$ cat src/rtl/sig_pkg.sv
`default_nettype none
// ============================================================================
// Module   : sig_pkg
// Purpose  : Shared definitions for the highway/country-road signal
//            controller: light colour codes, the FSM state encoding and a
//            helper that sizes the dwell-time counter.
// Revision : 1.0  initial release
// ============================================================================
package sig_pkg;

    // Light colour encoding seen by the signal-head encoders (3 is unused).
    localparam logic [1:0] RED    = 2'd0;
    localparam logic [1:0] YELLOW = 2'd1;
    localparam logic [1:0] GREEN  = 2'd2;

    // Controller states.
    typedef enum logic [2:0] {
        S0 = 3'd0,   // highway green
        S1 = 3'd1,   // highway yellow
        S2 = 3'd2,   // all red
        S3 = 3'd3,   // country green
        S4 = 3'd4    // country yellow
    } state_t;

    // Counter width: clog2 of the longest dwell, but never below one bit.
    // The counter only has to reach DELAY-1, so clog2(DELAY) bits suffice.
    function automatic int cnt_width(input int a, input int b);
        int m;
        m = (a > b) ? a : b;
        return (m > 1) ? $clog2(m) : 1;
    endfunction

endpackage : sig_pkg
`default_nettype wire

$ cat src/rtl/sig_delay_counter.sv
`default_nettype none
// ============================================================================
// Module   : sig_delay_counter
// Purpose  : Dwell-time counter for the timed controller states. Restarts at
//            zero whenever the state changes and flags the final cycle.
// Ports    : clock   - system clock (rising edge)
//            clear   - synchronous active-high reset
//            restart - state is changing at this edge; counter reloads 0
//            enable  - current state is a timed state; count advances
//            last    - terminal count (dwell length minus one)
//            done    - high during the last cycle of the dwell
// Revision : 1.0  initial release
// ============================================================================
module sig_delay_counter #(
    parameter int WIDTH = 2
) (
    input  logic             clock,
    input  logic             clear,
    input  logic             restart,
    input  logic             enable,
    input  logic [WIDTH-1:0] last,
    output logic             done
);

    logic [WIDTH-1:0] r_count;

    always_ff @(posedge clock) begin
        if (clear || restart) begin
            r_count <= '0;
        end else if (enable) begin
            r_count <= r_count + WIDTH'(1);
        end
    end

    // The terminal value is compared rather than a limit so that the limit
    // itself never needs an extra bit when it is a power of two.
    assign done = enable && (r_count == last);

endmodule : sig_delay_counter
`default_nettype wire

$ cat src/rtl/sig_control.sv
`default_nettype none
// ============================================================================
// Module   : sig_control
// Purpose  : Moore-type traffic-signal controller. Highway rests on green;
//            a country-road car (X) triggers highway yellow, all red, and
//            country green held while X stays high, then country yellow and
//            back to highway green.
// Ports    : clock - system clock, all state updates on its rising edge
//            clear - synchronous active-high reset to highway green
//            X     - country-road car sensor, 1 = car present
//            hwy   - highway light colour   (0=RED 1=YELLOW 2=GREEN)
//            cntry - country light colour   (same encoding)
// Revision : 1.0  initial release
// ============================================================================
module sig_control
    import sig_pkg::*;
#(
    parameter int Y2RDELAY = 3,   // cycles in each yellow state
    parameter int R2GDELAY = 2    // cycles in the all-red state
) (
    input  logic       clock,
    input  logic       clear,
    input  logic       X,
    output logic [1:0] hwy,
    output logic [1:0] cntry
);

    localparam int CNT_W = cnt_width(Y2RDELAY, R2GDELAY);

    // Dwell lengths below one cycle cannot be represented.
    generate
        if (Y2RDELAY < 1) begin : g_bad_y2r
            $error("sig_control: Y2RDELAY must be >= 1");
        end
        if (R2GDELAY < 1) begin : g_bad_r2g
            $error("sig_control: R2GDELAY must be >= 1");
        end
    endgenerate

    localparam logic [CNT_W-1:0] Y_LAST = CNT_W'(Y2RDELAY - 1);
    localparam logic [CNT_W-1:0] R_LAST = CNT_W'(R2GDELAY - 1);

    state_t           r_state;
    state_t           w_state_next;
    logic             w_timed;
    logic [CNT_W-1:0] w_last;
    logic             w_done;
    logic             w_restart;

    // ------------------------------------------------------------------
    // State register
    // ------------------------------------------------------------------
    always_ff @(posedge clock) begin
        if (clear) begin
            r_state <= S0;
        end else begin
            r_state <= w_state_next;
        end
    end

    // ------------------------------------------------------------------
    // Dwell selection depends only on the current state, kept apart from
    // the next-state logic so the done flag has no path through it.
    // ------------------------------------------------------------------
    always_comb begin
        w_timed = 1'b0;
        w_last  = '0;
        case (r_state)
            S1, S4: begin
                w_timed = 1'b1;
                w_last  = Y_LAST;
            end
            S2: begin
                w_timed = 1'b1;
                w_last  = R_LAST;
            end
            default: begin
                w_timed = 1'b0;
                w_last  = '0;
            end
        endcase
    end

    // Counter reloads on every state change so each entry starts at zero.
    assign w_restart = (w_state_next != r_state);

    sig_delay_counter #(
        .WIDTH (CNT_W)
    ) u_delay (
        .clock   (clock),
        .clear   (clear),
        .restart (w_restart),
        .enable  (w_timed),
        .last    (w_last),
        .done    (w_done)
    );

    // ------------------------------------------------------------------
    // Next-state logic. X is only looked at in the two untimed states,
    // so a request during a timed phase never shortens or restarts it.
    // ------------------------------------------------------------------
    always_comb begin
        w_state_next = r_state;
        case (r_state)
            S0:      if (X)      w_state_next = S1;
            S1:      if (w_done) w_state_next = S2;
            S2:      if (w_done) w_state_next = S3;
            S3:      if (!X)     w_state_next = S4;
            S4:      if (w_done) w_state_next = S0;
            default:             w_state_next = S0;
        endcase
    end

    // ------------------------------------------------------------------
    // Output decode straight from the state register (no path from X).
    // ------------------------------------------------------------------
    always_comb begin
        hwy   = RED;
        cntry = RED;
        case (r_state)
            S0: begin hwy = GREEN;  cntry = RED;    end
            S1: begin hwy = YELLOW; cntry = RED;    end
            S2: begin hwy = RED;    cntry = RED;    end
            S3: begin hwy = RED;    cntry = GREEN;  end
            S4: begin hwy = RED;    cntry = YELLOW; end
            default: begin hwy = RED; cntry = RED;  end
        endcase
    end

endmodule : sig_control
`default_nettype wire

$ cat config.mk
export PLATFORM = ihp-sg13g2
export DESIGN_NAME = sig_control
export DESIGN_NICKNAME = d
export VERILOG_FILES = /design/src/rtl/sig_pkg.sv /design/src/rtl/sig_delay_counter.sv /design/src/rtl/sig_control.sv
export SDC_FILE = /design/constraint.sdc
export NUM_CORES = 1
export LEC_CHECK = 0
export CAP_MARGIN = 25
export CORE_AREA = 35 35 98 101
export DETAILED_ROUTE_END_ITERATION = 16
export DIE_AREA = 0 0 133 136
export DONT_BUFFER_PORTS = 1
export HOLD_SLACK_MARGIN = 0.06
export PLACE_DENSITY = 0.3
export REMOVE_ABC_BUFFERS = 1
export SLEW_MARGIN = 20
export SYNTH_ARGS = -nofsm -noshare
export SYNTH_HDL_FRONTEND = slang
export SYNTH_SLANG_ARGS = --single-unit
$ cat constraint.sdc
create_clock -name clock -period 1.5 [get_ports clock]
set_clock_uncertainty 0.1 [all_clocks]
set_input_delay 0.075 -clock clock [delete_from_list [all_inputs] [get_ports clock]]
set_output_delay 0.075 -clock clock [all_outputs]
set_load 0.02 [all_outputs]
==> reports/qor.yml <==
critical-path-top-delay-family: "buffers and inverters"
drt_iter0_drc: 0
ant_nets: 0
fmax_mhz: 694
numCtsBuffers: 3
crit_path_cell_trace: "buf_2, nor2b_1, and2_1, nand2b_1, a21oi_1, dlygate4sd3_1"
final_util_pct: 19.7
rsz0062_at_grt: "no"
setup_tns_ps: 0
wl_metal3_um: 724
min_period_ps: 1440
fin_nets: 62
yosys_warnings: 1
syn2layout_area_growth_pct: 12.2
setup_viol: 0
grt_util_all_layers_pct: 1.04
drv_fanout: 0
metal2Wirelength_um: 620
grt_pass1_vias: 329
status: "finished clean"
fin_crit_sh_pct: 96.0
pwr_density_cell_nw_per_um2: 408
hold_violations: 0
worstPathRequired_ps: 1430
die_area_um2: 18100
htree_levels: 1
ioPinCount: 7
num-fill-cells: 292
hold_class: "input port to flip-flop"
fin_cells: 58
crit_arrival_ps: 1370
cts_buffer_depth: 2
synth_top_area_share_pct: 36.7
hold-worst-slack_ps: 68.7
synth.distinct_cells: 22
start_util_pct: 17.6
overflow: 0
slew_viol_final: 0
firstDrtPassIters: 1
synth_area_leaders: "dfrbpq_1 (37%), nor2b_1 (8.2%), a21oi_1 (6.8%), nand2b_1 (6.8%), o21ai_1 (6.8%)"
max_cap_viol_count: 0
syn_area_um2: 668
insertedDiodeCount: 0
numClockSinks: 5
drc: 0
num_tap_cells: 0
path_clk_slew_ps: 40
dr_wl_metal4_um: 1
syn_area_per_cell_um2: 14.2
dpl.hpwl_um: 1100
post-cts-setup-buffers: 0
synthCells: 47
cp_max_fo: 7
routabilityCongestion: 0.480
drive_gt1_share_pct: 12.1
post-place-ws_ps: 394
grt_max_degree: 9
drt_wl_total_um: 1350
worstSetupStartpointType: "flip-flop"
ys_seq_area_share_pct: 36.7
grt_pass1_wl_um: 2030
max_stage_delay_ps: 380
layout_setup_ws_ps: 59.4
clock_latency_ps: 150
leakage_nw: 189
die_y_um: 136
critPathCaptureType: "flip-flop"
slew_headroom_pct: 85.4
vias: 325
coreArea_um2: 3800
die_w_um: 133
synth_top_cell_by_area: "dfrbpq_1"
root_buffer: "buf_2"
crit_slowest_cell: "dlygate4sd3_1"
port_buffers: 0
vdd_drop_max_v: 0.00130
crit_buf_inv: 2
dpl.cell_count: 52
worst-setup-path-type: "flip-flop to flip-flop"
cts_tree: "done"
viasPerCell: 5.60
rows: 16
wl_per_cell_um: 23.2
antenna_found_initial: 0
worstMarginPinSlew_ps: 367
ys_ff_latch: 5
[power breakdown]
part | internal, mW | switching (mW)
Clock | 0.0413 | 0.0377
Sequential | 0.186 | 0.00364
Combinational | 0.0179 | 0.0192
Total | 0.245 | 0.0606
[per-stage QoR]
step,instance area (um2),power [mW]
final,749,0.306
after floorplan,659,0.219
after CTS,748,0.309
after global placement,682,0.226
after detailed placement,682,0.226
after global routing,749,0.322
[layer usage]
layer,global-route usage (%),vias up,share of wire (%)
Metal2,1.98,144,46
Metal4,0,0,0.074
Metal1,-,179,-
Metal5,0,-,0
Metal3,2.15,2,54
[path summary, 6_finish.rpt]
check | depth (start not counted) | slack [ps] | end | startpoint
setup / recovery | 6 | 60 | r_state[2] | r_state[0]
hold / removal | 3 | 70 | r_state[0] | X
setup reg to reg | 6 | 60 | r_state[2] | r_state[0]
hold reg to reg | 2 | 250 | u_delay.r_count[1] | u_delay.r_count[1]
[cells by family (layout without fill, tap and decap cells)]
group,Yosys count,count (layout),share of synthesized area (%)
simple gates,23,23,33.4
other cells,1,5,1.09
xor+xnor,2,2,4.35
compound gates,12,12,17.1
flops,5,5,36.7
buf+inv,4,11,7.34
[final cells by class]
| class | instances | area [um2] | share of cell area [%] |
|---|---|---|---|
| multi-input cells | 37 | 367 | 48.9 |
| flip-flops and latches | 5 | 245 | 32.7 |
| repair buffers | 5 | 58.1 | 7.75 |
| tie cells | 5 | 36.3 | 4.84 |
| clock buffers | 3 | 27.2 | 3.63 |
| inverters | 2 | 10.9 | 1.45 |
| clock inverters | 1 | 5.44 | 0.726 |
[synth_stat cells]
cell,n
tiehi,1
buf_8,1
nand3b_1,1
nor2_1,2
nand4_1,1
or3_1,1
xnor2_1,1
nor2b_2,1
a21o_1,1
nor3_1,3
xor2_1,1
o21ai_1,5
or2_2,1
and3_1,1
buf_4,1
a22oi_1,1
inv_1,2
nor2b_1,6
dfrbpq_1,5
a21oi_1,5
nand2b_1,5
and2_1,1
[cell usage in the layout (no fill, tap or decap)]
master,n
and3_1,1
a21oi_1,5
a21o_1,1
o21ai_1,5
nor3_1,3
nand3b_1,1
or3_1,1
nor2b_1,6
and2_1,1
buf_1,1
buf_2,5
dlygate4sd3_1,2
nand4_1,1
nor2b_2,1
inv_1,3
or2_2,1
xnor2_1,1
nor2_1,2
a22oi_1,1
nand2b_1,5
tiehi,5
xor2_1,1
dfrbpq_1,5
[sequential cells by signal, indices dropped and copies added, names as in the netlist]
register	count
r_state	3
u_delay.r_count	2
[worst register-to-register path: stages (launching register included)]
cell           delay (ps)
dfrbpq_1              230
buf_2                 140
nor2b_1               120
and2_1                190
nand2b_1               90
a21oi_1                70
dlygate4sd3_1         380
[repair_timing]
item,CTS,global route
hold endpoints to repair,5,0
hold buffers,2,0
setup endpoints to repair,0,1
resized for setup,0,1
Power figures use the tool's default switching activity.
